===== src/rtl/mul_share_pkg.sv =====
// Shared types and the round-robin grant helper for the shared multiplier arbiter.
package mul_share_pkg;

  localparam int unsigned MaxReq = 8;

  typedef enum logic [1:0] {
    StIdle,
    StMul,
    StResp
  } state_e;

  // First set bit of valid at or above ptr, wrapping at nreq-1; -1 when none is set.
  function automatic int rr_grant(input logic [MaxReq-1:0] valid, input int unsigned nreq,
                                  input int unsigned ptr);
    int          g;
    int unsigned j;
    g = -1;
    for (int unsigned k = 0; k < MaxReq; k++) begin
      j = ptr + k;
      if (j >= nreq) j = j - nreq;
      if (k < nreq && g < 0 && valid[j[2:0]]) g = int'(j);
    end
    return g;
  endfunction

endpackage


===== src/rtl/mul_shift_add.sv =====
// Sequential shift-add multiplier: one partial-product step per enabled cycle.
module mul_shift_add #(
  parameter int unsigned WIDTH = 4
) (
  input  logic               clk,
  input  logic               rst_n,
  input  logic               start,
  input  logic [WIDTH-1:0]   a,
  input  logic [WIDTH-1:0]   b,
  input  logic               ena,
  output logic               done,
  output logic [2*WIDTH-1:0] product
);

  localparam int unsigned CW = $clog2(WIDTH + 1);

  logic [2*WIDTH-1:0] acc_q, a_sh_q;
  logic [WIDTH-1:0]   b_sh_q;
  logic [CW-1:0]      cnt_q;
  logic               run_q;
  logic               last;

  assign last    = (cnt_q == CW'(WIDTH - 1));
  // Product is the accumulator after the current step, so it is valid in the done cycle.
  assign product = acc_q + (b_sh_q[0] ? a_sh_q : '0);
  assign done    = run_q && ena && last;

  always_ff @(posedge clk or negedge rst_n) begin
    if (!rst_n) begin
      acc_q  <= '0;
      a_sh_q <= '0;
      b_sh_q <= '0;
      cnt_q  <= '0;
      run_q  <= 1'b0;
    end else if (start) begin
      acc_q  <= '0;
      a_sh_q <= {{WIDTH{1'b0}}, a};
      b_sh_q <= b;
      cnt_q  <= '0;
      run_q  <= 1'b1;
    end else if (run_q && ena) begin
      acc_q  <= product;
      a_sh_q <= a_sh_q << 1;
      b_sh_q <= b_sh_q >> 1;
      cnt_q  <= cnt_q + 1'b1;
      if (last) run_q <= 1'b0;
    end
  end

endmodule


===== src/rtl/mul_share_arbiter.sv =====
// Round-robin arbiter sharing one shift-add multiplier among NREQ valid/ready requesters.
module mul_share_arbiter
  import mul_share_pkg::*;
#(
  parameter  int unsigned NREQ  = 4,
  parameter  int unsigned WIDTH = 4,
  localparam int unsigned IDW   = $clog2(NREQ)
) (
  input  logic                  clk,
  input  logic                  rst_n,
  input  logic                  ena,
  input  logic [NREQ-1:0]       req_valid,
  output logic [NREQ-1:0]       req_ready,
  input  logic [NREQ*WIDTH-1:0] req_a,
  input  logic [NREQ*WIDTH-1:0] req_b,
  output logic                  rsp_valid,
  input  logic                  rsp_ready,
  output logic [IDW-1:0]        rsp_id,
  output logic [2*WIDTH-1:0]    rsp_product,
  output logic                  busy
);

  state_e             state_q, state_d;
  logic [IDW-1:0]     ptr_q, ptr_d;
  logic [IDW-1:0]     id_q, id_d;
  logic [IDW-1:0]     rsp_id_q, rsp_id_d;
  logic [2*WIDTH-1:0] rsp_product_q, rsp_product_d;

  int                 gnt;
  logic               gnt_found;
  logic [IDW-1:0]     gnt_idx;
  logic               accept;
  logic               mul_done;
  logic [2*WIDTH-1:0] mul_product;

  assign gnt       = rr_grant(MaxReq'(req_valid), NREQ, 32'(ptr_q));
  assign gnt_found = (gnt >= 0);
  assign gnt_idx   = IDW'(gnt);

  always_comb begin
    req_ready = '0;
    if (state_q == StIdle && ena && gnt_found) req_ready[gnt_idx] = 1'b1;
  end

  assign accept      = |(req_valid & req_ready);
  assign rsp_valid   = (state_q == StResp);
  assign busy        = (state_q != StIdle);
  assign rsp_id      = rsp_id_q;
  assign rsp_product = rsp_product_q;

  mul_shift_add #(
    .WIDTH(WIDTH)
  ) u_mul (
    .clk    (clk),
    .rst_n  (rst_n),
    .start  (accept),
    .a      (req_a[gnt_idx*WIDTH +: WIDTH]),
    .b      (req_b[gnt_idx*WIDTH +: WIDTH]),
    .ena    (ena),
    .done   (mul_done),
    .product(mul_product)
  );

  always_comb begin
    state_d       = state_q;
    ptr_d         = ptr_q;
    id_d          = id_q;
    rsp_id_d      = rsp_id_q;
    rsp_product_d = rsp_product_q;
    unique case (state_q)
      StIdle: begin
        if (accept) begin
          state_d = StMul;
          id_d    = gnt_idx;
          ptr_d   = (gnt_idx == IDW'(NREQ - 1)) ? '0 : gnt_idx + 1'b1;
        end
      end
      StMul: begin
        if (mul_done) begin
          state_d       = StResp;
          rsp_id_d      = id_q;
          rsp_product_d = mul_product;
        end
      end
      StResp: begin
        if (ena && rsp_ready) state_d = StIdle;
      end
      default: state_d = StIdle;
    endcase
  end

  always_ff @(posedge clk or negedge rst_n) begin
    if (!rst_n) begin
      state_q       <= StIdle;
      ptr_q         <= '0;
      id_q          <= '0;
      rsp_id_q      <= '0;
      rsp_product_q <= '0;
    end else begin
      state_q       <= state_d;
      ptr_q         <= ptr_d;
      id_q          <= id_d;
      rsp_id_q      <= rsp_id_d;
      rsp_product_q <= rsp_product_d;
    end
  end

endmodule


===== config.mk =====
export PLATFORM = asap7
export DESIGN_NAME = mul_share_arbiter
export DESIGN_NICKNAME = d
export VERILOG_FILES = /design/src/rtl/mul_share_pkg.sv /design/src/rtl/mul_shift_add.sv /design/src/rtl/mul_share_arbiter.sv
export SDC_FILE = /design/constraint.sdc
export NUM_CORES = 1
export LEC_CHECK = 0
export ABC_AREA = 0
export BUFFER_PORTS_ARGS = -buffer_cell BUFx4_ASAP7_75t_R
export CAP_MARGIN = 15
export CORE_UTILIZATION = 40
export CORNER = BC
export CTS_CLUSTER_SIZE = 8
export DETAILED_ROUTE_END_ITERATION = 10
export PLACE_DENSITY = 0.6
export SLEW_MARGIN = 20
export SYNTH_ARGS = -nofsm -noshare
export SYNTH_HDL_FRONTEND = slang
export SYNTH_SLANG_ARGS = --single-unit

===== constraint.sdc =====
# times in ps, capacitances in fF
create_clock -name clk -period 545 [get_ports clk]
set_clock_uncertainty 20 [all_clocks]
set_input_delay 27.25 -clock clk [delete_from_list [all_inputs] [get_ports clk]]
set_output_delay 27.25 -clock clk [all_outputs]
set_load 1 [all_outputs]

==> results of run 1 <==
-- kinds of logic (layout without fill, tap and decap cells) --
group / after synthesis / count (layout) / share of synthesized area
buffers and inverters: 51 / 111 / 0.0767
xor gates and xnor gates: 12 / 12 / 0.0479
other: 1 / 40 / 0.00108
adders and majority gates: 2 / 2 / 0.00648
and+or+nand+nor: 102 / 102 / 0.227
AOI/OAI and AO/OA: 91 / 91 / 0.266
DFF: 40 / 40 / 0.375
-- cell usage in the layout, fill, tap and decap left out --
cell         count
OA221x2          1
AO32x1           1
OR3x2            4
AND4x1           1
AO221x1          3
BUFx4           55
AOI21x1          5
OR2x2            3
INVx1           34
AO21x1          22
OR4x1            3
AO22x1           2
AO222x2          5
BUFx12           1
OR3x1           14
XOR2x2           2
INVx3            1
MAJx2            2
OA211x2         18
XNOR2x2          9
DFFASRHQNx1     40
AO31x2           1
NOR2x1           9
OA31x2           1
AOI221x1         1
AND2x2          29
OR5x1            3
BUFx2           20
AND2x4           1
XNOR2x1          1
OA22x2           1
NAND2x1         27
OAI22x1          3
AND3x1           8
OA21x2          18
AOI211x1         2
TIEHIx1         40
OAI21x1          7
-- power groups by stage --
stage	logic, uW	registers, uW	clock network [uW]
after floorplan	415	227	0
after global placement	438	254	0
after detailed placement	439	255	0
after CTS	444	251	67.7
after global routing	463	257	70.7
final	441	251	67.0
-- layer usage --
| layer | share of wire | wire [um] | track usage | vias up |
|---|---|---|---|---|
| M1 | - | - | - | 1189 |
| M2 | 0.40 | 315 | 0.150 | 1641 |
| M3 | 0.47 | 373 | 0.132 | 142 |
| M4 | 0.095 | 75 | 0.0301 | 18 |
| M5 | 0.030 | 24 | 0.0216 | 0 |
| M6 | 0 | 0 | 0 | 0 |
| M7 | 0 | 0 | 0 | - |
-- stage by stage --
step	util	area, um2	total power (uW)
global route	0.515	50.0	791
floorplan	-	42.2	642
global placement	0.497	48.3	692
CTS	0.514	49.9	763
detailed placement	0.497	48.3	693
finish	0.515	50.0	760
-- state kept, by name, summed over array words and instances, names as in the netlist --
name	count
u_mul.acc_q	8
u_mul.run_q	1
ptr_q	2
u_mul.b_sh_q	4
state_q	2
u_mul.a_sh_q	8
rsp_product	8
id_q	2
u_mul.cnt_q	3
rsp_id	2
-- worst max path at each step --
stage,start,to,slack (ps),depth (start not counted)
after global placement,req_valid[2],req_ready[2],278,6
after detailed placement,req_valid[2],req_ready[2],276,6
final,state_q[1],req_ready[2],238,5
after CTS,state_q[0],req_ready[2],237,5
after floorplan,ptr_q[1],u_mul.b_sh_q[3],311,7
after global routing,state_q[0],req_ready[2],226,5
-- area by class of cell --
type                    instances  area (um2)
tie cells                      40        1.75
well taps                      72        2.10
inverters                      34        1.49
clock inverters                 1      0.0729
repair buffers                 69        6.63
clock buffers                   7       0.671
flip-flops and latches         40        15.2
multi-input cells             207        22.2
fillers                       537        47.1
-- repair_timing --
item / 4_1_cts / 5_1_grt
hold buffers: 12 / 2
endpoints found under the setup margin: 0 / 0
endpoints found under the hold margin: 46 / 2
-- worst register-to-register path: cells and delay by family, from the launching register on --
kind             cells  stage delay, ps
AND/OR/NAND/NOR      3              95
flip-flops           1              88
AO/OA/AOI/OAI        3              64
==> impl_metrics.ini, run 1 <==
[flow_run]
cap_violations = 0

[setup_path]
cpLargestDelayFamily = simple AND/OR/NAND/NOR gates
crit_required_ps = 498
ff2ff_path_depth = 6
critPathKind = flop to primary output
critPathMaxFanout = 21
cp.arrival_ps = 260
startpoint_type = flop
cp_slowest_cell = DFFASRHQNx1
timing.rr.end = rsp_product[7]
rr_startpoint = u_mul.b_sh_q[0]
end_kind = primary output
crit_buf_inv = 1
reg2reg_slack_ps = 277
critical-path-max-stage-delay_ps = 58
cp_cell_sequence = AND3x1 -> NAND2x1 -> NOR2x1 -> AND2x2 -> BUFx4

[synth]
syn_avg_cell_area_um2 = 0.135
synth-async-reset-ratio = 1.00
synth-seq-area-share = 0.375
synth_commonest_cells = DFFASRHQNx1, INVx1, AND2x2
syn_inst = 299
yosys.area.top_type = DFFASRHQNx1
ys_types = 39
synthMostInstantiatedCell = DFFASRHQNx1
yosysWarnings = 1
syn-cell-area_um2 = 40.5
ys_seq_elements = 40
synth_top_area_share = 0.375
synth_ff_type = DFFASRHQNx1
synth_area_leaders = DFFASRHQNx1, AND2x2, NAND2x1, OA211x2, AO21x1

[clock_network]
tritoncts = done
clock_latency_ps = 41
clk_pin_slew_ps = 30
cts.htree.levels = 2
cts.sinks = 40
cts_buffers = 5
cts_resized = 0
cts_buffer_depth = 2
root_buffer = BUFx2
postCtsSetupRepairBufs = 0

[hold_path]
min_from = req_a[10]
hold_class = primary input to flop
whs_path_depth = 3
holdPathEnd = u_mul.a_sh_q[2]

[layout]
final_nets = 437
instances_no_fill = 470
diodes = 0
area_growth_pct = 23.6
final_layout_size_suffix_gt1_frac = 0.432

[placement]
numPortBuffers = 55
dp_cells = 448
hpwl_um = 593
gp_congestion = 0.540
place_ws_ps = 276

[timing]
report.final.hold_viol_count = 0
rsz0062_at_grt = false
finalSetupTns_ps = 0
holdWs_ps = 1.96
fmaxAchievable_mhz = 3260
fin_ws_ps = 238
relSlewSlack = 0.548
finalCriticalPeriod_ps = 307
period_share = 0.563
maxSlewViolCount = 0
setup-violations-final = 0
worst-slew-pin-transition_ps = 145

[routing]
first_iter_violations = 108
drc = 0
vias = 2990
firstDrtPassIters = 4
antenna_left = 0
routed_wl_um = 788
viasPerCell = 6.36
avgRoutedWirePerCell_um = 1.68

[floorplanning]
row_count = 36
fp.dieW_um = 12.1
dieArea_um2 = 145
start_util = 0.417
io_pins = 56
core_area_um2 = 97.1
die_h_um = 12.1

[grt]
grt_pass1_wl_mm = 1.33
grt_overflow_total = 0
grt_max_degree = 41
first_global_vias = 2851
grt_util_all_layers = 0.0680

[power]
ir_drop_uv = 3750
leakage_uw = 0.0266
swShare = 0.384
cellInternalPower_uw = 468
p_sw_uw = 292
clockPowerShare = 0.088
p_comb_frac = 0.581
p_seq_frac = 0.331
p_per_area_mw_per_mm2 = 15200

[status]
status = finished, final reports clean
Note: power is estimated with default switching activity, not from simulation.
==> run 2: changes to the inputs <==
--- a/config.mk
+++ b/config.mk
@@ -5,14 +5,14 @@
 export SDC_FILE = /design/constraint.sdc
 export NUM_CORES = 1
 export LEC_CHECK = 0
-export ABC_AREA = 0
+export ABC_AREA = 1
 export BUFFER_PORTS_ARGS = -buffer_cell BUFx4_ASAP7_75t_R
 export CAP_MARGIN = 15
 export CORE_UTILIZATION = 40
 export CORNER = BC
 export CTS_CLUSTER_SIZE = 8
 export DETAILED_ROUTE_END_ITERATION = 10
-export PLACE_DENSITY = 0.6
+export PLACE_DENSITY = 0.59
 export SLEW_MARGIN = 20
 export SYNTH_ARGS = -nofsm -noshare
 export SYNTH_HDL_FRONTEND = slang
==> constraint.sdc (replaced) <==
# times in ps, capacitances in fF
create_clock -name clk -period 309 [get_ports clk]
set_clock_uncertainty 20 [all_clocks]
set_input_delay 15.45 -clock clk [delete_from_list [all_inputs] [get_ports clk]]
set_output_delay 15.45 -clock clk [all_outputs]
set_load 1 [all_outputs]
==> impl_metrics.ini, run 2 <==
[synth]
ys_seq_elements = 40
syn_inst = 343
synth-async-reset-ratio = 1.00
yosysWarnings = 1
yosys.area.top_type = DFFASRHQNx1
synth_commonest_cells = INVx1, DFFASRHQNx1, NOR2x1
synth-seq-area-share = 0.345
synth_ff_type = DFFASRHQNx1
synth_area_leaders = DFFASRHQNx1, OAI21x1, NOR2x1, INVx1, NAND2x1
synthMostInstantiatedCell = INVx1
syn-cell-area_um2 = 44.0
synth_top_area_share = 0.345
ys_types = 37
syn_avg_cell_area_um2 = 0.128

[power]
p_per_area_mw_per_mm2 = 28800
ir_drop_uv = 9370
leakage_uw = 0.0366
power.total_uw = 1840

[placement]
dp_cells = 512
gp_congestion = 0.520
dpl-instance-area_um2 = 53.3
numPortBuffers = 55
hpwl_um = 650

[routing]
antenna_left = 0
vias = 3526
firstDrtPassIters = 2
wl_m2_um = 370
routed_wl_um = 910
dr_wl_m4_um = 73
viasPerCell = 5.62
avgRoutedWirePerCell_um = 1.45
first_iter_violations = 31
m3_length_um = 449
drc = 0

[grt]
grt_overflow_total = 0
first_global_vias = 3370
grt_pass1_wl_mm = 1.51
grt_util_all_layers = 0.0741
grt_max_degree = 41

[setup_path]
cp_cell_sequence = BUFx6f -> XOR2x1 -> NAND2x1 -> NAND2x2 -> OAI21x1 -> OAI21x1 -> NOR2x2 -> BUFx6f -> OAI21x1 -> NOR2x1 -> BUFx4f
ff2ff_path_depth = 14
critPathMaxFanout = 5
cp.arrival_ps = 281
cp_slowest_cell = DFFASRHQNx1
cpLargestDelayFamily = flip-flops
crit_top_cell = OAI21x1
startpoint_type = flop
crit_buf_inv = 3
crit_required_ps = 274
critPathKind = flop to primary output
reg2reg_slack_ps = -2
end_kind = primary output
path_depth = 11
critical-path-max-stage-delay_ps = 58

[layout]
diodes = 0
fillers = 585
instances_no_fill = 627
final_common_cell = BUFx2
fin_util = 0.599
final_nets = 590
mostFrequentLayoutCells = BUFx2, INVx1, BUFx4
design_area_um2 = 64.0
area_growth_pct = 45.6
final_layout_size_suffix_gt1_frac = 0.437

[clock_network]
clk_pin_slew_ps = 28
root_buffer = BUFx2
cts_buffer_depth = 2
cts_buffers = 5
cts.htree.levels = 2
clock_latency_ps = 40
tritoncts = done
cts.sinks = 40

[floorplanning]
core_area_um2 = 107
start_util = 0.412
io_pins = 56
dieArea_um2 = 156
row_count = 38
fp.dieW_um = 12.5
die_h_um = 12.5

[timing]
holdWs_ps = -1.71
finalCriticalPeriod_ps = 316
maxSlewViolCount = 0
relSlewSlack = 0.549
setup-violations-final = 7
fin_ws_ps = -6.98
period_share = 1.02
report.final.hold_viol_count = 5
fmaxAchievable_mhz = 3160
worst-slew-pin-transition_ps = 144
rsz0062_at_grt = true

[status]
violations = hold timing, setup timing
status = finished, violations left

[flow_run]
cap_violations = 0

[hold_path]
hold_class = primary input to async pin
-- run 2: cell types whose count changed after synthesis, moves of 9 or more --
| cell | delta |
|---|---|
| NOR2x1 | +29 |
| NOR2x2 | +9 |
| OA21x2 | -15 |
| OAI21x1 | +28 |
| AND2x2 | -19 |
| OA211x2 | -18 |
| AND3x1 | +10 |
| OR3x1 | -12 |
| INVx1 | +27 |
-- run 2: cell type report --
type | count | area (um2) | share of cell area
clock buffers | 8 | 1.01 | 0.0157
inverters | 69 | 3.32 | 0.0519
multi-input cells | 223 | 25.0 | 0.391
flip-flops and latches | 40 | 15.2 | 0.237
well taps | 76 | 2.22 | 0.0346
tie cells | 40 | 1.75 | 0.0273
repair buffers | 170 | 15.5 | 0.242
repair inverters | 1 | 0.0729 | 0.00114
-- run 2: cell families after synthesis --
family | synth area share
and+or+nand+nor | 0.264
AOI/OAI and AO/OA | 0.242
buffers and inverters | 0.0977
DFF | 0.345
xor gates and xnor gates | 0.0480
adders and majority gates | 0.00298
other | 0.000994
-- run 2: routing by layer --
metal,track usage,up-vias,share of wire
M7,0,-,0
M6,0,0,0
M5,0.0154,0,0.018
M4,0.0249,19,0.080
M3,0.153,134,0.49
M2,0.167,1916,0.41
M1,-,1457,-
-- run 2: repair_timing --
item | in CTS | in global routing
pin swaps | 22 | 20
endpoints found under the hold margin | 50 | 1
gates resized for setup | 26 | 13
setup endpoints to repair | 4 | 24
cloned | 1 | 3
setup buffers | 33 | 10
hold buffers | 59 | 1
-- run 2: power by group --
group	internal (uW)	leakage [uW]	switching, uW
registers	279	0.00436	57.3
clock network	80.2	0.000826	65.1
logic	629	0.0314	733
total	987	0.0366	855
-- run 2: worst register-to-register path, stage by stage, from the launching register on --
cell,delay [ps]
DFFASRHQNx1,58
BUFx6f,23
XOR2x1,24
NAND2x1,17
NAND2x2,13
OAI21x1,22
OAI21x1,14
NOR2x2,16
BUFx6f,17
BUFx12f,14
NOR2x2,16
INVx3,13
BUFx3,17
OAI21x1,9
NAND2x1,8
-- run 2: final timing paths --
check | from | end
max in group asynchronous | rst_n | u_mul.a_sh_q[4]
min | rst_n | rsp_product[3]
min reg2reg | u_mul.acc_q[1] | u_mul.acc_q[1]
min in group clk | req_b[8] | u_mul.b_sh_q[0]
max reg2reg | ptr_q[0] | u_mul.b_sh_q[2]
max | ptr_q[0] | req_ready[0]
-- run 2: per-stage QoR --
step           setup WS, ps  setup TNS, ps
3_5_place_dp         -0.297         -0.297
3_3_place_gp           3.32              0
2_1_floorplan          30.5              0
6_report              -6.98          -18.7
4_1_cts               -6.00          -9.88
5_1_grt               -16.6           -143
